Note: the PDK is modified. The flow below ran on IHP SG13G2 with a modified .lib file, in which the cells' delays, pin capacitances and power were randomly rescaled. The results are therefore not those of the original IHP SG13G2. The other PDK files (.lef, .gds, wire RC) are unchanged.

`config.mk`:
```
export PLATFORM = ihp-sg13g2
export DESIGN_NAME = clk_div_gen
export DESIGN_NICKNAME = d
export VERILOG_FILES = /design/src/rtl/clk_div_pkg.sv /design/src/rtl/clk_fixed_div.sv /design/src/rtl/clk_div_gen.sv
export SDC_FILE = /design/constraint.sdc
export NUM_CORES = 1
export LEC_CHECK = 0
export BUFFER_PORTS_ARGS = -buffer_cell sg13g2_buf_2
export CORE_ASPECT_RATIO = 1.4
export CORE_MARGIN = 24
export CORE_UTILIZATION = 44
export DETAILED_ROUTE_END_ITERATION = 8
export LIB_FILES = /design/modified/sg13g2_stdcell_typ_1p20V_25C.lib
export PLACE_DENSITY = 0.62
export SLEW_MARGIN = 10
export SYNTH_ARGS = -nofsm -noshare
export SYNTH_HDL_FRONTEND = slang
export SYNTH_HIERARCHICAL = 1
export SYNTH_SLANG_ARGS = --single-unit
```
`constraint.sdc`:
```
create_clock -name clk -period 1.95 [get_ports clk]
set_input_delay 0 -clock clk [delete_from_list [all_inputs] [get_ports clk]]
set_output_delay 0 -clock clk [all_outputs]
set_load 0.005 [all_outputs]
```
`src/rtl/clk_div_pkg.sv`:
```
// Shared types and defaults for the programmable clock divider.
// Holds the divider FSM encoding plus the default counter width and half-period.
package clk_div_pkg;

   localparam int CLK_DIV_CNT_W    = 8;
   localparam int CLK_DIV_DEF_HALF = 5;

   typedef enum logic [1:0] {
      ST_IDLE = 2'd0,
      ST_RUN  = 2'd1,
      ST_PEND = 2'd2
   } state_t;

endpackage

```
`src/rtl/clk_fixed_div.sv`:
```
// Free-running registered clk/2 and clk/4 outputs.
// Both run from reset release regardless of the programmable divider enable.
module clk_fixed_div (
   input  logic clk,
   input  logic rst,
   output logic clk_half,
   output logic clk_quarter
);

   logic half_reg;
   logic quarter_reg;

   // clk/4 advances only when clk/2 is high, giving a clean 4-cycle period
   always_ff @(posedge clk or negedge rst) begin
      if (!rst) begin
         half_reg    <= 1'b0;
         quarter_reg <= 1'b0;
      end else begin
         half_reg <= ~half_reg;
         if (half_reg)
            quarter_reg <= ~quarter_reg;
      end
   end

   assign clk_half    = half_reg;
   assign clk_quarter = quarter_reg;

endmodule

```
`src/rtl/clk_div_gen.sv`:
```
// Programmable divided clock with edge strobes and glitch-free reload
// at full-period boundaries, plus fixed clk/2 and clk/4 outputs.
module clk_div_gen
   import clk_div_pkg::*;
#(
   parameter int CNT_W    = CLK_DIV_CNT_W,
   parameter int DEF_HALF = CLK_DIV_DEF_HALF
) (
   input  logic             clk,
   input  logic             rst,
   input  logic             en,
   input  logic [CNT_W-1:0] half_in,
   input  logic             load,
   output logic             clk_div,
   output logic             rise_tick,
   output logic             fall_tick,
   output logic             clk_half,
   output logic             clk_quarter,
   output logic             busy
);

   localparam logic [CNT_W-1:0] HALF_RST = CNT_W'(DEF_HALF);
   localparam logic [CNT_W-1:0] CNT_ONE  = CNT_W'(1);

   state_t           state_reg, state_next;
   logic [CNT_W-1:0] cnt_reg, cnt_next;
   logic [CNT_W-1:0] half_reg, half_next;
   logic [CNT_W-1:0] pend_reg, pend_next;
   logic             div_reg, div_next;
   logic             rise_reg, rise_next;
   logic             fall_reg, fall_next;
   logic [CNT_W-1:0] half_clamped;
   logic             toggle;

   always_ff @(posedge clk or negedge rst) begin
      if (!rst) begin
         state_reg <= ST_IDLE;
         cnt_reg   <= '0;
         half_reg  <= HALF_RST;
         pend_reg  <= HALF_RST;
         div_reg   <= 1'b0;
         rise_reg  <= 1'b0;
         fall_reg  <= 1'b0;
      end else begin
         state_reg <= state_next;
         cnt_reg   <= cnt_next;
         half_reg  <= half_next;
         pend_reg  <= pend_next;
         div_reg   <= div_next;
         rise_reg  <= rise_next;
         fall_reg  <= fall_next;
      end
   end

   always_comb begin
      state_next   = state_reg;
      cnt_next     = cnt_reg;
      half_next    = half_reg;
      pend_next    = pend_reg;
      div_next     = div_reg;
      rise_next    = 1'b0;
      fall_next    = 1'b0;
      half_clamped = (half_in == '0) ? CNT_ONE : half_in;
      toggle       = (cnt_reg >= half_reg - CNT_ONE);

      case (state_reg)
         ST_IDLE: begin
            if (load)
               half_next = half_clamped;
            if (en) begin
               state_next = ST_RUN;
               cnt_next   = '0;
            end
         end

         ST_RUN, ST_PEND: begin
            if (!en) begin
               // Leaving the run: a fresh load wins over an older pending value
               state_next = ST_IDLE;
               if (load)
                  half_next = half_clamped;
               else if (state_reg == ST_PEND)
                  half_next = pend_reg;
            end else begin
               if (toggle) begin
                  cnt_next  = '0;
                  div_next  = ~div_reg;
                  rise_next = ~div_reg;
                  fall_next = div_reg;
                  // New half-period only lands on a falling edge so no pulse is cut short
                  if (div_reg && (state_reg == ST_PEND)) begin
                     half_next  = pend_reg;
                     state_next = ST_RUN;
                  end
               end else begin
                  cnt_next = cnt_reg + CNT_ONE;
               end
               if (load) begin
                  pend_next  = half_clamped;
                  state_next = ST_PEND;
               end
            end
         end

         default: state_next = ST_IDLE;
      endcase
   end

   assign clk_div   = div_reg;
   assign rise_tick = rise_reg;
   assign fall_tick = fall_reg;
   assign busy      = (state_reg == ST_PEND);

   clk_fixed_div u_fixed (
      .clk         (clk),
      .rst         (rst),
      .clk_half    (clk_half),
      .clk_quarter (clk_quarter)
   );

endmodule
```
`ihp-sg13g2_excerpts/config.mk`:
```
# Excerpt of ihp-sg13g2/config.mk
# A value set with ?= is a default, which the design's own settings replace.
export DONT_USE_CELLS += \
sg13g2_lgcp_1 \
sg13g2_sighold \
sg13g2_slgcp_1 \
sg13g2_dfrbp_2
export MIN_ROUTING_LAYER    ?= Metal2
export MAX_ROUTING_LAYER    ?= Metal5
```
`ihp-sg13g2_excerpts/tech.lef`:
```
# Excerpt of ihp-sg13g2/lef/sg13g2_tech.lef
LAYER Metal1
  TYPE ROUTING ;
  DIRECTION HORIZONTAL ;
  PITCH 0.42 ;
  WIDTH 0.16 ;
END Metal1
LAYER Metal2
  TYPE ROUTING ;
  DIRECTION VERTICAL ;
  PITCH 0.48 ;
  WIDTH 0.20 ;
END Metal2
LAYER Metal3
  TYPE ROUTING ;
  DIRECTION HORIZONTAL ;
  PITCH 0.42 ;
  WIDTH 0.20 ;
END Metal3
LAYER Metal4
  TYPE ROUTING ;
  DIRECTION VERTICAL ;
  PITCH 0.48 ;
  WIDTH 0.20 ;
END Metal4
LAYER Metal5
  TYPE ROUTING ;
  DIRECTION HORIZONTAL ;
  PITCH 0.42 ;
  WIDTH 0.20 ;
END Metal5
# Excerpt of ihp-sg13g2/lef/sg13g2_stdcell.lef
SITE CoreSite
  CLASS CORE ;
  SIZE 0.48 BY 3.78 ;
END CoreSite
```
`ihp-sg13g2_excerpts/setRC.tcl`:
```
# Excerpt of ihp-sg13g2/setRC.tcl
# Resistance in kohm and capacitance in pF, per um of wire. Final timing uses extracted values instead.
set_layer_rc -layer Metal2 -resistance 2.53519E-03 -capacitance 1.69121E-04
set_layer_rc -layer Metal3 -resistance 1.54329E-03 -capacitance 1.82832E-04
set_layer_rc -layer Metal4 -resistance 6.31424E-04 -capacitance 1.66454E-04
set_layer_rc -layer Metal5 -resistance 6.84051E-04 -capacitance 8.57431E-05
set_wire_rc -signal -resistance 2.07259E-03 -capacitance 1.73072E-04
set_wire_rc -clock -resistance 2.48603E-03 -capacitance 1.44812E-04
```
`ihp-sg13g2_excerpts/modified/cells.lib`:
```
/* Modified .lib (not the original IHP SG13G2 values) */
/* An excerpt, not the whole library; the values are the modified ones that the flow read. Cells:
   for some kinds of gate, the type with the most total area after synthesis of run 1. It also
   covers part of the worst setup path after layout of run 1. Some of that path's arcs have their
   delay table, with only the index points near the path's slews and loads. Where several tables fit
   an arc's edges, the slowest sets its delay; tables that set no delay on this path are left out.
   Further tables are examples, with their first few index points only. Other cells, attributes and
   tables are omitted. */
/* /design/modified/sg13g2_stdcell_typ_1p20V_25C.lib (modified) */
library (sg13g2_stdcell_typ_1p20V_25C) {
  delay_model : table_lookup;
  capacitive_load_unit (1,pf);
  leakage_power_unit : "1pW";
  time_unit : "1ns";
  voltage_unit : "1V";
  input_threshold_pct_fall : 50;
  input_threshold_pct_rise : 50;
  nom_voltage : 1.2;
  output_threshold_pct_fall : 50;
  output_threshold_pct_rise : 50;
  slew_lower_threshold_pct_fall : 20;
  slew_lower_threshold_pct_rise : 20;
  slew_upper_threshold_pct_fall : 80;
  slew_upper_threshold_pct_rise : 80;
  power_lut_template (POWER_7x7ds1) {
    variable_1 : input_transition_time;
    variable_2 : total_output_net_capacitance;
  }
  lu_table_template (TIMING_DELAY_7x7ds1) {
    variable_1 : input_net_transition;
    variable_2 : total_output_net_capacitance;
  }
  power_lut_template (passive_POWER_7x1ds1) {
    variable_1 : input_transition_time;
  }
  cell (sg13g2_a21oi_1) {
    area : 9.072;
    cell_leakage_power : 172.86;
    pin (Y) {
      direction : "output";
      function : "!((A1*A2)+B1)";
    }
    pin (A1) {
      direction : "input";
      capacitance : 0.0030742;
    }
    pin (A2) {
      direction : "input";
      capacitance : 0.00311048;
    }
    pin (B1) {
      direction : "input";
      capacitance : 0.00293586;
    }
  }
  cell (sg13g2_a22oi_1) {
    area : 10.8486;
    pin (Y) {
      direction : "output";
      function : "!((A1*A2)+(B1*B2))";
      timing () {
        related_pin : "A1";
        timing_sense : negative_unate;
        timing_type : combinational;
        when : "(A2 * B1)";
        cell_rise (TIMING_DELAY_7x7ds1) {
          index_1 ("0.0966, 0.174");
          index_2 ("0.001, 0.0234");
          values ( \
            "0.0730049, 0.194782", \
            "0.0877989, 0.219455" \
          );
        }
      }
    }
    pin (A1) {
      direction : "input";
      capacitance : 0.00316568;
    }
    pin (A2) {
      direction : "input";
      capacitance : 0.0031576;
    }
    pin (B1) {
      direction : "input";
      capacitance : 0.00309863;
    }
    pin (B2) {
      direction : "input";
      capacitance : 0.0030757;
    }
  }
  cell (sg13g2_and2_1) {
    area : 9.072;
    cell_leakage_power : 269.716;
    pin (X) {
      direction : "output";
      function : "(A*B)";
      timing () {
        related_pin : "A";
        timing_sense : positive_unate;
        timing_type : combinational;
        cell_rise (TIMING_DELAY_7x7ds1) {
          index_1 ("0.0186, 0.0966, 0.174");
          index_2 ("0.001, 0.0234, 0.039");
          values ( \
            "0.0563529, 0.11482, 0.151967", \
            "0.0837141, 0.143008, 0.180091", \
            "0.101669, 0.161666, 0.198941" \
          );
        }
      }
    }
    pin (A) {
      direction : "input";
      capacitance : 0.00264426;
    }
    pin (B) {
      direction : "input";
      capacitance : 0.00263756;
    }
  }
  cell (sg13g2_buf_4) {
    area : 14.5152;
    pin (X) {
      direction : "output";
      function : "A";
      timing () {
        related_pin : "A";
        timing_sense : positive_unate;
        timing_type : combinational;
        cell_fall (TIMING_DELAY_7x7ds1) {
          index_1 ("0.0186, 0.0966, 0.174");
          index_2 ("0.001, 0.0936");
          values ( \
            "0.0818024, 0.165906", \
            "0.130797, 0.216222", \
            "0.163128, 0.251286" \
          );
        }
      }
    }
    pin (A) {
      direction : "input";
      capacitance : 0.00355406;
    }
  }
  cell (sg13g2_buf_8) {
    area : 23.5872;
    cell_leakage_power : 810.447;
    pin (X) {
      direction : "output";
      function : "A";
      timing () {
        related_pin : "A";
        timing_sense : positive_unate;
        timing_type : combinational;
        cell_rise (TIMING_DELAY_7x7ds1) {
          index_1 ("0.0966, 0.174");
          index_2 ("0.001, 0.1872");
          values ( \
            "0.122719, 0.21968", \
            "0.154942, 0.254475" \
          );
        }
      }
    }
    pin (A) {
      direction : "input";
      capacitance : 0.00822315;
    }
  }
  cell (sg13g2_dfrbpq_1) {
    area : 48.9888;
    cell_leakage_power : 612.619;
    pin (Q) {
      direction : "output";
      function : "IQ";
      timing () {
        related_pin : "CLK";
        timing_sense : non_unate;
        timing_type : rising_edge;
        cell_rise (TIMING_DELAY_7x7ds1) {
          index_1 ("0.0186, 0.0966, 0.174");
          index_2 ("0.001, 0.0234, 0.039");
          values ( \
            "0.176633, 0.250358, 0.299305", \
            "0.219088, 0.293463, 0.342541", \
            "0.248094, 0.322332, 0.371398" \
          );
        }
      }
    }
    pin (CLK) {
      direction : "input";
      capacitance : 0.00288047;
      internal_power () {
        rise_power (passive_POWER_7x1ds1) {
          index_1 ("0.0186, 0.0966, 0.174");
          values ( \
            "0.0153551, 0.0148181, 0.0148548" \
          );
        }
      }
    }
    pin (D) {
      direction : "input";
      capacitance : 0.0014764;
    }
    pin (RESET_B) {
      direction : "input";
      capacitance : 0.00529013;
    }
    ff (IQ,IQN) {
      clear : "RESET_B'";
      clocked_on : "CLK";
      next_state : "D";
    }
  }
  cell (sg13g2_inv_1) {
    area : 5.4432;
    cell_leakage_power : 103.955;
    pin (Y) {
      direction : "output";
      function : "!(A)";
      timing () {
        related_pin : "A";
        timing_sense : negative_unate;
        timing_type : combinational;
        cell_rise (TIMING_DELAY_7x7ds1) {
          index_1 ("0.0186, 0.0966");
          index_2 ("0.001, 0.0234, 0.039");
          values ( \
            "0.0236494, 0.0976314, 0.147358", \
            "0.0458084, 0.146486, 0.198193" \
          );
        }
      }
    }
    pin (A) {
      direction : "input";
      capacitance : 0.00389973;
    }
  }
  cell (sg13g2_mux2_1) {
    area : 18.144;
    cell_leakage_power : 418.776;
    pin (X) {
      direction : "output";
      function : "(!S*A0)+(S*A1)";
      timing () {
        related_pin : "S";
        timing_sense : negative_unate;
        timing_type : combinational;
        when : "(A0 * !A1)";
        cell_fall (TIMING_DELAY_7x7ds1) {
          index_1 ("0.0186, 0.0966");
          index_2 ("0.001, 0.0234, 0.039");
          values ( \
            "0.148309, 0.219012, 0.257668", \
            "0.184031, 0.254657, 0.293443" \
          );
        }
      }
      internal_power () {
        related_pin : "S";
        rise_power (POWER_7x7ds1) {
          index_1 ("0.0186, 0.0966");
          index_2 ("0.001, 0.0234, 0.039");
          values ( \
            "0.0137059, 0.0142806, 0.0143222", \
            "0.013568, 0.0141136, 0.0142017" \
          );
        }
      }
    }
    pin (A0) {
      direction : "input";
      capacitance : 0.00316983;
    }
    pin (A1) {
      direction : "input";
      capacitance : 0.00328846;
    }
    pin (S) {
      direction : "input";
      capacitance : 0.00575735;
    }
  }
  cell (sg13g2_nand2_2) {
    area : 10.8864;
    pin (Y) {
      direction : "output";
      function : "!(A*B)";
      timing () {
        related_pin : "B";
        timing_sense : negative_unate;
        timing_type : combinational;
        cell_rise (TIMING_DELAY_7x7ds1) {
          index_1 ("0.0186, 0.0966");
          index_2 ("0.001, 0.0468");
          values ( \
            "0.0319965, 0.117422", \
            "0.0634045, 0.173555" \
          );
        }
      }
    }
    pin (A) {
      direction : "input";
      capacitance : 0.00575937;
    }
    pin (B) {
      direction : "input";
      capacitance : 0.00588452;
    }
  }
  cell (sg13g2_nand4_1) {
    area : 10.8864;
    cell_leakage_power : 104.392;
    pin (Y) {
      direction : "output";
      function : "!(A*B*C*D)";
      internal_power () {
        related_pin : "D";
        rise_power (POWER_7x7ds1) {
          index_1 ("0.0186, 0.0966");
          index_2 ("0.001, 0.0234");
          values ( \
            "0.00432489, 0.00425542", \
            "0.00395022, 0.00410126" \
          );
        }
      }
    }
    pin (A) {
      direction : "input";
      capacitance : 0.00295716;
    }
    pin (B) {
      direction : "input";
      capacitance : 0.00310065;
    }
    pin (C) {
      direction : "input";
      capacitance : 0.00311994;
    }
    pin (D) {
      direction : "input";
      capacitance : 0.00308932;
    }
  }
  cell (sg13g2_nor2b_1) {
    area : 9.072;
    cell_leakage_power : 197.992;
    pin (Y) {
      direction : "output";
      function : "!(A+!B_N)";
    }
    pin (A) {
      direction : "input";
      capacitance : 0.00380052;
    }
    pin (B_N) {
      direction : "input";
      capacitance : 0.00294571;
    }
  }
  cell (sg13g2_nor4_2) {
    area : 21.7728;
    pin (Y) {
      direction : "output";
      function : "!(A+B+C+D)";
      timing () {
        related_pin : "C";
        timing_sense : negative_unate;
        timing_type : combinational;
        cell_rise (TIMING_DELAY_7x7ds1) {
          index_1 ("0.0186, 0.0966, 0.174");
          index_2 ("0.001, 0.0468");
          values ( \
            "0.114362, 0.458132", \
            "0.143956, 0.490786", \
            "0.16385, 0.521146" \
          );
        }
      }
    }
    pin (A) {
      direction : "input";
      capacitance : 0.00748654;
    }
    pin (B) {
      direction : "input";
      capacitance : 0.00743231;
    }
    pin (C) {
      direction : "input";
      capacitance : 0.00737368;
    }
    pin (D) {
      direction : "input";
      capacitance : 0.00719416;
    }
  }
  cell (sg13g2_o21ai_1) {
    area : 9.072;
    cell_leakage_power : 186.161;
    pin (Y) {
      direction : "output";
      function : "!((A1+A2)*B1)";
      timing () {
        related_pin : "A1";
        timing_sense : negative_unate;
        timing_type : combinational;
        cell_rise (TIMING_DELAY_7x7ds1) {
          index_1 ("0.0186, 0.0966, 0.174");
          index_2 ("0.001, 0.0234, 0.039");
          values ( \
            "0.0695152, 0.232572, 0.344223", \
            "0.0991622, 0.266273, 0.378219", \
            "0.118439, 0.295116, 0.407471" \
          );
        }
      }
    }
    pin (A1) {
      direction : "input";
      capacitance : 0.00330412;
    }
    pin (A2) {
      direction : "input";
      capacitance : 0.00327379;
    }
    pin (B1) {
      direction : "input";
      capacitance : 0.00314544;
    }
  }
  cell (sg13g2_or2_2) {
    area : 10.8864;
    cell_leakage_power : 257.222;
    pin (X) {
      direction : "output";
      function : "(A+B)";
      timing () {
        related_pin : "A";
        timing_sense : positive_unate;
        timing_type : combinational;
        cell_rise (TIMING_DELAY_7x7ds1) {
          index_1 ("0.0186, 0.0966, 0.174");
          index_2 ("0.001, 0.0468, 0.078");
          values ( \
            "0.055925, 0.116077, 0.152746", \
            "0.0908225, 0.15162, 0.188275", \
            "0.114662, 0.177259, 0.213854" \
          );
        }
      }
    }
    pin (A) {
      direction : "input";
      capacitance : 0.00294731;
    }
    pin (B) {
      direction : "input";
      capacitance : 0.00274036;
    }
  }
  cell (sg13g2_xnor2_1) {
    area : 14.5152;
    cell_leakage_power : 309.68;
    pin (Y) {
      direction : "output";
      function : "!(A^B)";
      timing () {
        related_pin : "A";
        timing_sense : non_unate;
        timing_type : combinational;
        cell_rise (TIMING_DELAY_7x7ds1) {
          index_1 ("0.0186, 0.0966, 0.174");
          index_2 ("0.001, 0.0234, 0.039");
          values ( \
            "0.070171, 0.240475, 0.356488", \
            "0.1057, 0.281972, 0.398454", \
            "0.127771, 0.317813, 0.435301" \
          );
        }
      }
    }
    pin (A) {
      direction : "input";
      capacitance : 0.0069148;
    }
    pin (B) {
      direction : "input";
      capacitance : 0.00625862;
    }
  }
}
```
The following results are with the modified .lib, not the original.
## Yosys cells after proc, flatten, opt, wreduce, memory -nomap -nowiden

Index checks and enable logic that the tools add are counted.

| word-level totals | value |
|---|---|
| register bits after elaboration | 31 |
| latch bits | 0 |
| bits in writable memories | 0 |
| memory bits (read-only) | 0 |
| word-level logic and storage cells | 59 |
| memories kept | 0 |

| operators by class | value |
|---|---|
| add/sub/neg operators | 2 |
| multipliers | 0 |
| div/mod/pow operators | 0 |
| order comparisons | 1 |
| eq/ne operators | 10 |
| shifts and indexed selects | 0 |
| multiplexer cells | 24 |
| bitwise gates (word level) | 3 |
| reduce and logical (&&, ||, !) cells | 10 |

Operators by type and width:

| operator | number |
|---|---|
| 8-bit 2-to-1 mux | 10 |
| 8-bit case mux with 2 select lines | 2 |
| 4-bit inequality test (second input constant) | 3 |
| 3-bit AND reduction | 4 |
| 2-bit 2-to-1 mux | 5 |
| 8-bit by 1-bit adder with 8-bit output (second input constant) | 1 |
| 8-bit >= comparator | 1 |
| 8-bit zero test | 1 |
| 8-bit by 1-bit subtractor with 8-bit output (second input constant) | 1 |
| 1-bit 2-to-1 mux | 6 |
| 2-bit inequality test (second input constant) | 3 |
| 3-bit inequality test (second input constant) | 2 |
| 5-bit AND reduction | 1 |
| 2-bit case mux with 2 select lines | 1 |
| 1-bit inverter | 3 |
| 2-bit by 1-bit == test with 1-bit output (second input constant) | 1 |
| 2-bit == test (second input constant) | 1 |
| 2-bit zero test | 1 |
| 2-bit nonzero test | 1 |
| 2-bit OR reduction | 1 |
| 1-bit logical AND | 1 |

## Logic depth before layout (Yosys ltp)

Gate-level depths: netlist of run 1.

| logic depth | value |
|---|---|
| depth in word-level cells | 7 |
| gate-level depth with buffers | 9 |
| mapped depth without buffers | 7 |

## Cells and area by module

The synthesis of run 1 kept the hierarchy.

Modules (own cells, without submodules):

| module | times used | cells an instance | area an instance (um2) | sequential area each (um2) |
|---|---|---|---|---|
| clk_div_gen | 1 | 217 | 3561.5 | 1420.7 |
| clk_fixed_div | 1 | 4 | 117.9 | 98.0 |

## Worst setup path before layout of run 1

OpenSTA, ideal clock, no wires.

| path | value |
|---|---|
| kind | register to register |
| start | register half_reg[1] |
| end | register half_reg[6] |
| data arrival time | 1596 ps |
| data required time | 1811 ps |
| slack | 215 ps |
| stages on the path, launching flop included | 10 |
| buffers on the path | 2 |
| period minus slack after synthesis | 1735 ps |
| cell sequence | dfrbpq_1 nand3b_1 buf_4 nor4_2 mux2_2 nand2_2 nand3_1 a22oi_1 buf_8 mux2_1 |

| on the way | value |
|---|---|
| cells in the longest elaborated chain, start to end | 4 |

Ends and longest elaborated chain:

| item | RTL line | text |
|---|---|---|
| start: declaration | clk_div_gen.sv:27 | `logic [CNT_W-1:0] half_reg, half_next;` |
| start signal: assignment | clk_div_gen.sv:47 | `half_reg <= half_next;` |
| 8-bit by 1-bit subtractor with 8-bit output | clk_div_gen.sv:64 | `toggle = (cnt_reg >= half_reg - CNT_ONE);` |
| 8-bit >= comparator | clk_div_gen.sv:64 |  |
| 3-bit inequality test (no source line) | -- |  |
| 5-bit AND reduction (no source line) | -- |  |

No other way between the ends.
A chain may end at the register's enable or synchronous reset.

## Worst setup path in the final report of run 1

| path | value |
|---|---|
| start | register half_reg[2] |
| end | register half_reg[1] |

The elaborated chain is that of the path after synthesis.

## Cells and area after synthesis of run 1, for the excerpt's cell types

Instances and area:

| cell | number | area (um2) |
|---|---|---|
| dfrbpq_1 | 31 | 1518.7 |
| mux2_1 | 23 | 417.3 |
| nand4_1 | 15 | 163.3 |
| buf_8 | 6 | 141.5 |
| nor2b_1 | 12 | 108.9 |
| buf_4 | 7 | 101.6 |
| and2_1 | 9 | 81.6 |
| o21ai_1 | 9 | 81.6 |
| a21oi_1 | 8 | 72.6 |
| nor4_2 | 3 | 65.3 |
| a22oi_1 | 5 | 54.2 |
| inv_1 | 8 | 43.5 |
| xnor2_1 | 2 | 29.0 |
| nand2_2 | 2 | 21.8 |
| or2_2 | 2 | 21.8 |
| types not in the excerpt (17) | 79 | 756.6 |
| total | 221 | 3679.4 |

## Worst setup path after layout of run 1, arc by arc

With extracted wires. A load is pins plus wire; the timer also models wire resistance, so a delay can differ from the table's value at that load.

| start of the path | value |
|---|---|
| kind | register to register |
| launch clock arrival | 0.2989 ns |

Arcs:

| cell | pins | edge in and out | input wire delay (ns) | input slew (ns) | load capacitance (pF) | cell delay (ns) | output arrival (ns) |
|---|---|---|---|---|---|---|---|
| dfrbpq_1 | CLK to Q | rise to rise | 0.0000 | 0.0493 | 0.0217 | 0.2616 | 0.5604 |
| nand3b_1 | B to Y | rise to fall | 0.0003 | 0.1076 | 0.0040 | 0.1345 | 0.6952 |
| buf_4 | A to X | fall to fall | 0.0000 | 0.0885 | 0.0393 | 0.1608 | 0.8560 |
| nor4_2 | C to Y | fall to rise | 0.0003 | 0.0587 | 0.0099 | 0.1965 | 1.0528 |
| mux2_2 | S to X | rise to fall | 0.0001 | 0.1830 | 0.0260 | 0.2774 | 1.3303 |
| nand2_2 | B to Y | fall to rise | 0.0003 | 0.0760 | 0.0036 | 0.0610 | 1.3916 |
| nand3_1 | C to Y | rise to fall | 0.0000 | 0.0479 | 0.0039 | 0.1098 | 1.5014 |
| a22oi_1 | A1 to Y | fall to rise | 0.0000 | 0.1090 | 0.0110 | 0.1304 | 1.6318 |
| buf_8 | A to X | rise to rise | 0.0002 | 0.1127 | 0.0556 | 0.1575 | 1.7895 |
| mux2_1 | S to X | rise to fall | 0.0008 | 0.0561 | 0.0030 | 0.1719 | 1.9622 |

| at the end point | value |
|---|---|
| data arrival time | 1.9622 ns |
| data required time | 2.1224 ns |
| slack | 0.1601 ns |

The following results are with the modified .lib, not the original.
==> results of run 1 <==
==> critical path, stage by stage (launching register included) <==
cell,delay (ns)
sg13g2_dfrbpq_1,0.26
sg13g2_nand3b_1,0.13
sg13g2_buf_4,0.16
sg13g2_nor4_2,0.20
sg13g2_mux2_2,0.28
sg13g2_nand2_2,0.06
sg13g2_nand3_1,0.11
sg13g2_a22oi_1,0.13
sg13g2_buf_8,0.16
sg13g2_mux2_1,0.17
==> kinds of logic (layout without fill, tap and decap cells) <==
family / count (synthesis) / after routing
AND/OR/NAND/NOR: 110 / 110
flip-flops: 31 / 31
AO/OA/AOI/OAI: 27 / 27
multiplexers: 25 / 25
buffers and inverters: 24 / 73
XOR/XNOR: 4 / 4
==> worst max path at each step <==
stage                  end   startpoint  depth (start not counted)
2_1_floorplan  half_reg[6]  half_reg[1]                          9
3_3_place_gp   half_reg[4]  half_reg[2]                          9
3_5_place_dp   half_reg[1]  half_reg[2]                          9
4_1_cts        half_reg[1]  half_reg[2]                          9
5_1_grt         cnt_reg[2]  half_reg[2]                          9
6_report       half_reg[1]  half_reg[2]                          9
==> synthesized netlist by cell type (2+ instances only) <==
cell type / instances
sg13g2_dfrbpq_1: 31
sg13g2_mux2_1: 23
sg13g2_nand2_1: 17
sg13g2_nand4_1: 15
sg13g2_nand3_1: 12
sg13g2_nor2b_1: 12
sg13g2_nor2_1: 11
sg13g2_and2_1: 9
sg13g2_nor3_1: 9
sg13g2_o21ai_1: 9
sg13g2_a21oi_1: 8
sg13g2_inv_1: 8
sg13g2_buf_4: 7
sg13g2_buf_8: 6
sg13g2_nand3b_1: 6
sg13g2_a22oi_1: 5
sg13g2_nand2b_1: 4
sg13g2_nor4_1: 4
sg13g2_buf_1: 3
sg13g2_nor4_2: 3
sg13g2_a221oi_1: 2
sg13g2_mux2_2: 2
sg13g2_nand2_2: 2
sg13g2_or2_1: 2
sg13g2_or2_2: 2
sg13g2_xnor2_1: 2
sg13g2_xor2_1: 2
==> layout by cell type (no fill, tap or decap), drive strengths merged <==
cell	count
o21ai	9
xnor2	2
nand4	15
or3	2
a21o	2
a221oi	2
or2	4
dlygate4sd3	9
mux2	25
nand2b	4
nand3b	6
inv	8
buf	56
nand2	19
a22oi	5
a21oi	9
nor2	11
nor3	9
nand3	12
dfrbpq	31
nor4	7
nor2b	12
xor2	2
and2	9
==> report_power, final <==
part | internal [mW] | switching (mW)
Clock | 0.169 | 0.160
Combinational | 0.669 | 0.402
Sequential | 1.68 | 0.211
Total | 2.52 | 0.773
==> per-stage QoR <==
stage	util	cell area, µm²	power (mW)	instances	worst slack [ns]
3_3_place_gp	0.476	3760	2.90	247	0.0831
6_report	0.522	4120	3.29	270	0.160
2_1_floorplan	-	3680	2.83	221	0.215
5_1_grt	0.522	4120	3.46	270	0.0239
4_1_cts	0.513	4040	3.24	266	0.0370
3_5_place_dp	0.476	3760	2.91	247	0.0540
==> layout make-up <==
class                      instances  area share
clock buffer                      10      0.0339
multi-input combinational        166       0.451
sequential                        31       0.369
timing repair buffer              55       0.136
inverter                           8      0.0106
==> what timing repair did <==
| action | CTS | global route |
|---|---|---|
| hold buffers | 9 | 0 |
| hold endpoints to repair | 9 | 0 |
| setup buffers | 0 | 4 |
| resized for setup | 0 | 5 |
| endpoints found under the setup margin | 0 | 16 |
==> per-layer routing <==
metal	global-route usage	vias up
Metal3	0.0665	33
Metal4	0	0
Metal1	-	907
Metal5	0	-
Metal2	0.130	707
==> qor.tcl, run 1 <==
set qor(run_status) {complete, no violations}
set qor(slew_violations) 0
set qor(numPortBuffers) 17
set qor(areaGrowthSynthToFinish_pct) 11.9
set qor(cp_max_fo) 8
set qor(post_route_cells_drive_above_1_share) 0.167
set qor(fin_crit_share) 0.918
set qor(metal2_length_um) 3490
set qor(grt_pass1_wl_um) 10200
set qor(routed-via-count) 1647
set qor(initial_utilization) 0.467
set qor(number_of_vias_per_cell_after_detailed_routing) 6.10
set qor(post_synth_mux_area_share) 0.124
set qor(arrival_ns) 1.96
set qor(die_area_mm2) 0.0196
set qor(drt_pass1_iterations) 4
set qor(cellLeakagePower_nw) 334
set qor(rows) 27
set qor(r2r_slack_ns) 0.16
set qor(synth_cells) 221
set qor(clkSinkCount) 31
set qor(synthesis.area_mm2) 0.00368
set qor(required_time_of_the_critical_path_ns) 2.12
set qor(fanout_violations) 0
set qor(area_occupied_by_multi_input_gates_mm2) 0.00186
set qor(register_area_mm2) 0.00152
set qor(main_combinational_cell_family_by_area_after_synthesis) {simple AND/OR/NAND/NOR gates}
set qor(final.setup.tns_ns) 0
set qor(cellPowerDensity_mw_per_mm2) 799
set qor(globalRouteOverflowTotal) 0
set qor(clock_tree.root_cell) {sg13g2_buf_4}
set qor(io_pins) 18
set qor(cp-end-kind) {flip-flop}
set qor(ctsHtreeMaxLevel) 3
set qor(globalRouteTotalUtil) 0.0471
set qor(globalplace.congestion) 0.465
set qor(grt_max_degree) 9
set qor(final_hold_viol_count) 0
set qor(max-cap-violations) 0
set qor(layout.nets) 283
set qor(power.ir.vdd_worst_uv) 8480
set qor(hp-class) {in -> async}
set qor(highest-signal-layer) {Metal4}
set qor(synth_xor_area_frac) 0.0158
set qor(clk_path_buf_depth) 2
set qor(ff2ff_path_depth) 9
set qor(maxClockFrequency_ghz) 0.559
set qor(setup.worst_path.start_class) {flip-flop}
set qor(yosys_warnings) 4
set qor(finalClockSkew_ns) 0.00522
set qor(path_class) {reg -> reg}
set qor(drt-wirelength-per-cell_um) 22.9
set qor(dp_hpwl_um) 4670
set qor(setup_repair_after_global_routing_missed_its_margin) {no}
set qor(synth-seq-cells) 31
set qor(ant_nets) 0
set qor(synth_nets) 233
set qor(drt-initial-drc-count) 147
set qor(die_width_um) 125
set qor(drt_drc_violations_left) 0
set qor(clkTransAtPathRegs_ns) 0.05
set qor(cts_inserted_buffers) 9
set qor(insertion_delay_ns) 0.30
set qor(avgSynthCellArea_um2) 16.6
set qor(critical_path.reg2reg.startpoint) {half_reg[2]}
set qor(post_synth_and_or_nand_nor_area_fraction) 0.287
set qor(reg2reg_capture_point) {half_reg[1]}
set qor(timing.hold.ws_ns) 0.0247
set qor(timing_worst_slew_pin_value_ns) 0.316
set qor(finalWorstPathRequiredPeriod_ns) 1.79
set qor(metal3_length_um) 2480
set qor(yosys_most_used_dff) {sg13g2_dfrbpq_1}
set qor(wl_metal4_um) 199
set qor(number_of_antenna_violations_at_the_first_check_in_global_routing) 0
set qor(sequential_area_share_after_synthesis) 0.413
set qor(slew_headroom) 0.874
set qor(floorplan.tapcells) 0
set qor(setup_violations) 0
set qor(die_height_um) 156
set qor(synthDominantCellAreaShare) 0.413
set qor(fillcell_total) 471
set qor(synthDistinctLibCells) 32
set qor(cell_types_occupying_the_most_area_after_synthesis) {sg13g2_dfrbpq_1 41%, sg13g2_mux2_1 11%, sg13g2_nand4_1 4.4%}
set qor(coreArea_mm2) 0.00789
set qor(cts_tree) {done}
set qor(synth-compound-area-share) 0.0759
set qor(drt_wirelength_um) 6180
set qor(grt_pass1_vias) 1665
set qor(number_of_diodes_added_for_antenna_fixing) 0
set qor(synth.largest_area_cell) {sg13g2_dfrbpq_1}
Note: power is estimated with default switching activity, not from simulation.
==> run 2: changes to the inputs <==
--- a/config.mk
+++ b/config.mk
@@ -8,3 +8,3 @@
 export BUFFER_PORTS_ARGS = -buffer_cell sg13g2_buf_2
-export CORE_ASPECT_RATIO = 1.4
+export CORE_ASPECT_RATIO = 0.8
 export CORE_MARGIN = 24
==> constraint.sdc (replaced) <==
create_clock -name clk -period 1.95 [get_ports clk]
set_input_delay 0.195 -clock clk [delete_from_list [all_inputs] [get_ports clk]]
set_output_delay 0.195 -clock clk [all_outputs]
set_load 0.005 [all_outputs]
The following results are with the modified .lib, not the original.
==> run 2 against run 1 <==
Compared with the run above:
- worst setup slack lost 0.057 ns
- largest power group unchanged
- routed wire length shrank 1.2%
- critical path type unchanged
- sequential share of layout area grew 1.4 points
==> qor.tcl, run 2 (synthesized netlist as in run 1, its figures left out) <==
set qor(drt_pass1_iterations) 4
set qor(cts_hold_buf) 0
set qor(ant_nets) 0
set qor(wl_metal4_um) 16
set qor(critPathBufInv) 2
set qor(cellLeakagePower_nw) 334
set qor(setup_violations) 0
set qor(coreArea_mm2) 0.00773
set qor(setup_repair_after_global_routing_missed_its_margin) {yes}
set qor(slew_headroom) 0.869
set qor(crit_path_max_incr_delay_ns) 0.30
set qor(crit_start) {half_reg[1]}
set qor(cts_inserted_buffers) 9
set qor(number_of_vias_per_cell_after_detailed_routing) 6.26
set qor(initial_utilization) 0.476
set qor(timing_worst_slew_pin_value_ns) 0.329
set qor(clk_path_buf_depth) 2
set qor(clkSinkCount) 31
set qor(worst_path_max_delay_cell) {sg13g2_mux2_2}
set qor(critical_path.reg2reg.startpoint) {half_reg[1]}
set qor(min_delay_path_depth) 2
set qor(cp_max_fo) 8
set qor(area_occupied_by_multi_input_gates_mm2) 0.00186
set qor(dp_hpwl_um) 4570
set qor(grt_max_degree) 9
set qor(power_dissipated_by_switching_net_loads_uw) 770
set qor(drt_drc_violations_left) 0
set qor(finalWorstPathRequiredPeriod_ns) 1.85
set qor(post_route_cells_drive_above_1_share) 0.184
set qor(number_of_diodes_added_for_antenna_fixing) 0
set qor(clock_network_fraction_of_design_power) 0.098
set qor(die_width_um) 150
set qor(final_hold_viol_count) 0
set qor(mostFrequentLayoutCells) {30 x sg13g2_dfrbpq_1, 23 x sg13g2_mux2_1, 23 x sg13g2_buf_1}
set qor(worstSetupPathDepth) 9
set qor(grt_pass1_wl_um) 9780
set qor(floorplan.tapcells) 0
set qor(ctsHtreeMaxLevel) 3
set qor(insertion_delay_ns) 0.30
set qor(swShare) 0.236
set qor(number_of_antenna_violations_at_the_first_check_in_global_routing) 0
set qor(layout.core_utilization) 0.515
set qor(fillcell_total) 455
set qor(slew_violations) 0
set qor(setup.worst_path.end) {half_reg[3]}
set qor(hp-class) {in -> reg}
set qor(areaGrowthSynthToFinish_pct) 8.09
set qor(fin_crit_share) 0.947
set qor(metal3_length_um) 3050
set qor(routed-via-count) 1633
set qor(die_height_um) 130
set qor(numPortBuffers) 17
set qor(drt_wirelength_um) 6100
set qor(metal2_length_um) 3040
set qor(rows) 20
set qor(fanout_violations) 0
set qor(crit_family) {simple AND/OR/NAND/NOR gates}
set qor(max-cap-violations) 0
set qor(layout.nets) 274
set qor(cp-end-kind) {flip-flop}
set qor(final.setup.tns_ns) 0
set qor(maxClockFrequency_ghz) 0.541
set qor(globalplace.congestion) 0.457
set qor(cellPowerDensity_mw_per_mm2) 821
set qor(ff2ff_path_depth) 9
set qor(register_area_mm2) 0.00152
set qor(power.internal_mw) 2.50
set qor(arrival_ns) 2.01
set qor(timing.hold.ws_ns) 0.0942
set qor(drt-wirelength-per-cell_um) 23.4
set qor(path_class) {reg -> reg}
set qor(pwr-share-seq) 0.566
set qor(globalRouteOverflowTotal) 0
set qor(cp_cell_sequence) {nand3b_1, buf_2, nor4_2, mux2_2, nand2_2, nand3_1, a22oi_1, buf_8, mux2_1}
set qor(required_time_of_the_critical_path_ns) 2.12
set qor(cts_tree) {done}
set qor(reg2reg_capture_point) {half_reg[3]}
set qor(clkTransAtPathRegs_ns) 0.05
set qor(finalClockSkew_ns) 0.00943
set qor(power.combinational.fraction) 0.336
set qor(r2r_slack_ns) 0.10
set qor(globalRouteTotalUtil) 0.0445
set qor(clock_tree.root_cell) {sg13g2_buf_4}
set qor(drt-initial-drc-count) 43
set qor(setup.worst_path.start_class) {flip-flop}
set qor(die_area_mm2) 0.0195
set qor(mostFrequentLayoutCell) {sg13g2_dfrbpq_1}
set qor(grt_pass1_vias) 1679
set qor(io_pins) 18
set qor(power.ir.vdd_worst_uv) 6110
set qor(run_status) {complete, no violations}
run 2: cell types whose count changed in the layout (fill, tap and decap cells not counted), sizes merged:
cell and change:
dlygate4sd3 -9
run 2: power by group through the flow:
stage | Combinational [mW] | Sequential [mW] | Clock (mW)
2_1_floorplan | 1.02 | 1.81 | 0
3_3_place_gp | 1.07 | 1.86 | 0
3_5_place_dp | 1.07 | 1.86 | 0
4_1_cts | 1.07 | 1.85 | 0.329
5_1_grt | 1.20 | 1.87 | 0.361
6_report | 1.10 | 1.85 | 0.321
run 2: how the worst min path moves through the flow:
stage / slack [ns] / to / startpoint
finish: 0.09 / pend_reg[2] / half_in[2]
global route: 0.07 / pend_reg[2] / half_in[2]
CTS: 0.09 / pend_reg[2] / half_in[2]
detailed placement: 0.31 / u_fixed/clk_quarter / u_fixed/clk_quarter
global placement: 0.31 / u_fixed/clk_quarter / u_fixed/clk_quarter
floorplan: 0.28 / pend_reg[2] / half_in[2]
run 2: routing by layer:
metal	vias up	GRT usage
Metal5	-	0
Metal3	7	0.0867
Metal4	2	0
Metal1	887	-
Metal2	737	0.0912
run 2: per-stage QoR:
stage | area (µm²) | power (mW) | setup WS [ns] | instances
after global routing | 3980 | 3.43 | -0.0690 | 261
after global placement | 3790 | 2.93 | 0.112 | 247
after CTS | 3930 | 3.25 | 0.0266 | 257
after floorplan | 3680 | 2.83 | 0.215 | 221
after detailed placement | 3790 | 2.93 | 0.0202 | 247
final | 3980 | 3.27 | 0.103 | 261
run 2: cell type report:
class	count	area share
multi-input combinational	166	0.469
sequential	31	0.382
timing repair buffer	46	0.103
clock buffer	10	0.0351
inverter	8	0.0109
run 2: repair_timing:
item,4_1_cts,5_1_grt
setup endpoints to repair,2,17
setup buffers,0,4
pin swaps,0,3
gates resized for setup,1,4
run 2: worst reg2reg max path, stage by stage (launching register included):
cell,delay (ns)
sg13g2_dfrbpq_1,0.21
sg13g2_nand3b_1,0.19
sg13g2_buf_2,0.16
sg13g2_nor4_2,0.23
sg13g2_mux2_2,0.30
sg13g2_nand2_2,0.06
sg13g2_nand3_1,0.11
sg13g2_a22oi_1,0.13
sg13g2_buf_8,0.16
sg13g2_mux2_1,0.17
==> run 3: changes to the inputs <==
Settings changed: ABC_AREA from default to 1, CAP_MARGIN from default to 40, PLACE_DENSITY 0.62 to 0.63, TNS_END_PERCENT from default to 100.
The following results are with the modified .lib, not the original.
==> run 3 against run 2 <==
Compared with the run above:
- clock-buffer cell count did not move
- fmax rose by 4.7%
- first-iteration DRC count rose by 51%
- routed wire length fell by 22%
- critical path type unchanged
- global-route usage fell by 0.34 points
==> qor.tcl, run 3 <==
set qor(avgSynthCellArea_um2) 14.6
set qor(clock_network_fraction_of_design_power) 0.112
set qor(power.internal_mw) 2.12
set qor(slew_violations) 0
set qor(critical_path.reg2reg.startpoint) {half_reg[1]}
set qor(numPortBuffers) 17
set qor(netlist_top_cells_count) {42 x sg13g2_a21oi_1, 36 x sg13g2_nor2_1, 31 x sg13g2_dfrbpq_1}
set qor(pwr-share-seq) 0.620
set qor(cellPowerDensity_mw_per_mm2) 813
set qor(setup_violations) 0
set qor(coreArea_mm2) 0.00672
set qor(area_occupied_by_multi_input_gates_mm2) 0.00133
set qor(die_height_um) 123
set qor(max-cap-violations) 0
set qor(register_area_mm2) 0.00152
set qor(die_area_mm2) 0.0175
set qor(clkSinkCount) 31
set qor(path_class) {reg -> reg}
set qor(slew_headroom) 0.875
set qor(io_pins) 18
set qor(number_of_diodes_added_for_antenna_fixing) 0
set qor(fanout_violations) 0
set qor(routed-via-count) 1388
set qor(ff2ff_path_depth) 12
set qor(arrival_ns) 1.93
set qor(power_dissipated_by_switching_net_loads_uw) 664
set qor(grt_pass1_vias) 1446
set qor(yosys_warnings) 4
set qor(die_width_um) 142
set qor(clkTransAtPathRegs_ns) 0.05
set qor(cp_cell_sequence) {inv_4, and3_1, and3_2, and3_1, and2_1, nor2_2, nor2_1, a21oi_2, o21ai_1, buf_2, a21oi_1, a21oi_2}
set qor(metal3_length_um) 2270
set qor(drt_drc_violations_left) 0
set qor(grt_max_degree) 9
set qor(synth_cells) 212
set qor(r2r_slack_ns) 0.19
set qor(cell_types_occupying_the_most_area_after_synthesis) {sg13g2_dfrbpq_1 49%, sg13g2_a21oi_1 12%, sg13g2_nor2_1 8.4%}
set qor(finalClockSkew_ns) 0.00550
set qor(post-layout-total-power_mw) 2.78
set qor(final_hold_viol_count) 0
set qor(globalplace.congestion) 0.493
set qor(fillcell_total) 429
set qor(ctsHtreeMaxLevel) 3
set qor(drt-initial-drc-count) 65
set qor(worst_path_max_delay_cell) {sg13g2_dfrbpq_1}
set qor(timing_worst_slew_pin_value_ns) 0.314
set qor(run_status) {complete, no violations}
set qor(endpoint_of_the_worst_hold_timing_path) {pend_reg[2]}
set qor(synthDistinctLibCells) 28
set qor(setup.worst_path.start_class) {flip-flop}
set qor(clock_tree.root_cell) {sg13g2_buf_4}
set qor(drt_pass1_iterations) 4
set qor(number_of_antenna_violations_at_the_first_check_in_global_routing) 0
set qor(highest-signal-layer) {Metal4}
set qor(mostFrequentLayoutCells) {42 x sg13g2_a21oi_1, 36 x sg13g2_nor2_1, 31 x sg13g2_dfrbpq_1}
set qor(ant_nets) 0
set qor(globalRouteTotalUtil) 0.0411
set qor(synthDominantCellAreaShare) 0.490
set qor(drt-wirelength-per-cell_um) 19.1
set qor(required_time_of_the_critical_path_ns) 2.12
set qor(grt_pass1_wl_um) 7990
set qor(number_of_vias_per_cell_after_detailed_routing) 5.60
set qor(globalRouteOverflowTotal) 0
set qor(swShare) 0.239
set qor(metal2_length_um) 2370
set qor(floorplan.tapcells) 0
set qor(layout.nets) 261
set qor(wl_metal4_um) 100
set qor(setup_repair_after_global_routing_missed_its_margin) {no}
set qor(dp_hpwl_um) 3730
set qor(yosys.cell_count.top_type) {sg13g2_a21oi_1}
set qor(clk_path_buf_depth) 2
set qor(insertion_delay_ns) 0.30
set qor(synth_nets) 224
set qor(maxClockFrequency_ghz) 0.567
set qor(power.combinational.fraction) 0.268
set qor(cellLeakagePower_nw) 284
set qor(cts_tree) {done}
set qor(initial_utilization) 0.461
set qor(cp_max_fo) 7
set qor(rows) 19
set qor(yosys_most_used_dff) {sg13g2_dfrbpq_1}
set qor(final.setup.tns_ns) 0
set qor(timing.hold.worst.start) {half_in[2]}
set qor(synth-seq-cells) 31
set qor(cts_inserted_buffers) 9
set qor(hp-class) {in -> reg}
set qor(drt_wirelength_um) 4740
set qor(post_route_cells_drive_above_1_share) 0.177
set qor(fin_crit_share) 0.904
set qor(areaGrowthSynthToFinish_pct) 10.4
set qor(power.ir.vdd_worst_uv) 9770
set qor(min_delay_path_depth) 2
set qor(synthesis.area_mm2) 0.00310
set qor(synth.largest_area_cell) {sg13g2_dfrbpq_1}
set qor(crit_path_max_incr_delay_ns) 0.25
set qor(layout.core_utilization) 0.509
set qor(cp-end-kind) {flip-flop}
set qor(mostFrequentLayoutCell) {sg13g2_a21oi_1}
set qor(reg2reg_capture_point) {half_reg[5]}
set qor(finalWorstPathRequiredPeriod_ns) 1.76
set qor(sequential_area_share_after_synthesis) 0.490
## run 3: logic make-up (layout without fill, tap and decap cells)
kind of cell,Yosys count,count (layout),synth area share
simple gates,84,84,0.226
compound gates,58,58,0.188
buf+inv,36,72,0.0819
flops,31,31,0.490
xor+xnor,3,3,0.0140
## run 3: worst max path at each step
stage                            from     endpoint  slack [ns]
final                     half_reg[1]  half_reg[5]        0.19
after global routing      half_reg[1]  half_reg[5]        0.03
after CTS                 half_reg[1]  half_reg[5]        0.14
after detailed placement  half_reg[1]  half_reg[5]        0.17
after global placement    half_reg[1]  half_reg[7]        0.22
after floorplan           half_reg[1]  half_reg[0]        0.34
## run 3: per-stage QoR
step | instances | hold WS (ns) | setup slack, ns | instance area [µm²]
2_1_floorplan | 212 | 0.269 | 0.344 | 3100
3_3_place_gp | 236 | 0.304 | 0.215 | 3270
3_5_place_dp | 236 | 0.307 | 0.174 | 3270
4_1_cts | 246 | 0.0563 | 0.142 | 3410
5_1_grt | 248 | 0.0599 | 0.0327 | 3420
6_report | 248 | 0.0672 | 0.186 | 3420
## run 3: power by group through the flow
stage	logic, mW	registers (mW)	clock network (mW)
6_report	0.747	1.72	0.312
4_1_cts	0.745	1.73	0.324
3_5_place_dp	0.739	1.74	0
5_1_grt	0.859	1.75	0.355
3_3_place_gp	0.732	1.74	0
2_1_floorplan	0.658	1.71	0
## run 3: area by class of cell
class                           instances  area share
Clock buffer                           10      0.0408
Sequential cell                        31       0.444
Timing Repair Buffer                   32      0.0774
Inverter                               30      0.0498
Multi-Input combinational cell        145       0.388
## run 3: repair_timing
action | 4_1_cts | 5_1_grt
endpoints found under the setup margin | 0 | 3
setup buffers | 0 | 2
hold buffers | 0 | 0
hold endpoints to repair | 0 | 0
resized for setup | 0 | 1
## run 3: worst max-delay path, delay by kind of cell (launching register included)
family / cells / cell delay, ns
simple gates: 6 / 0.68
compound gates: 4 / 0.43
flops: 1 / 0.25
buf+inv: 2 / 0.25
## run 3: layer usage
metal	GRT usage	up-vias
Metal1	-	791
Metal2	0.0897	581
Metal3	0.0756	16
Metal4	0	0
Metal5	0	-
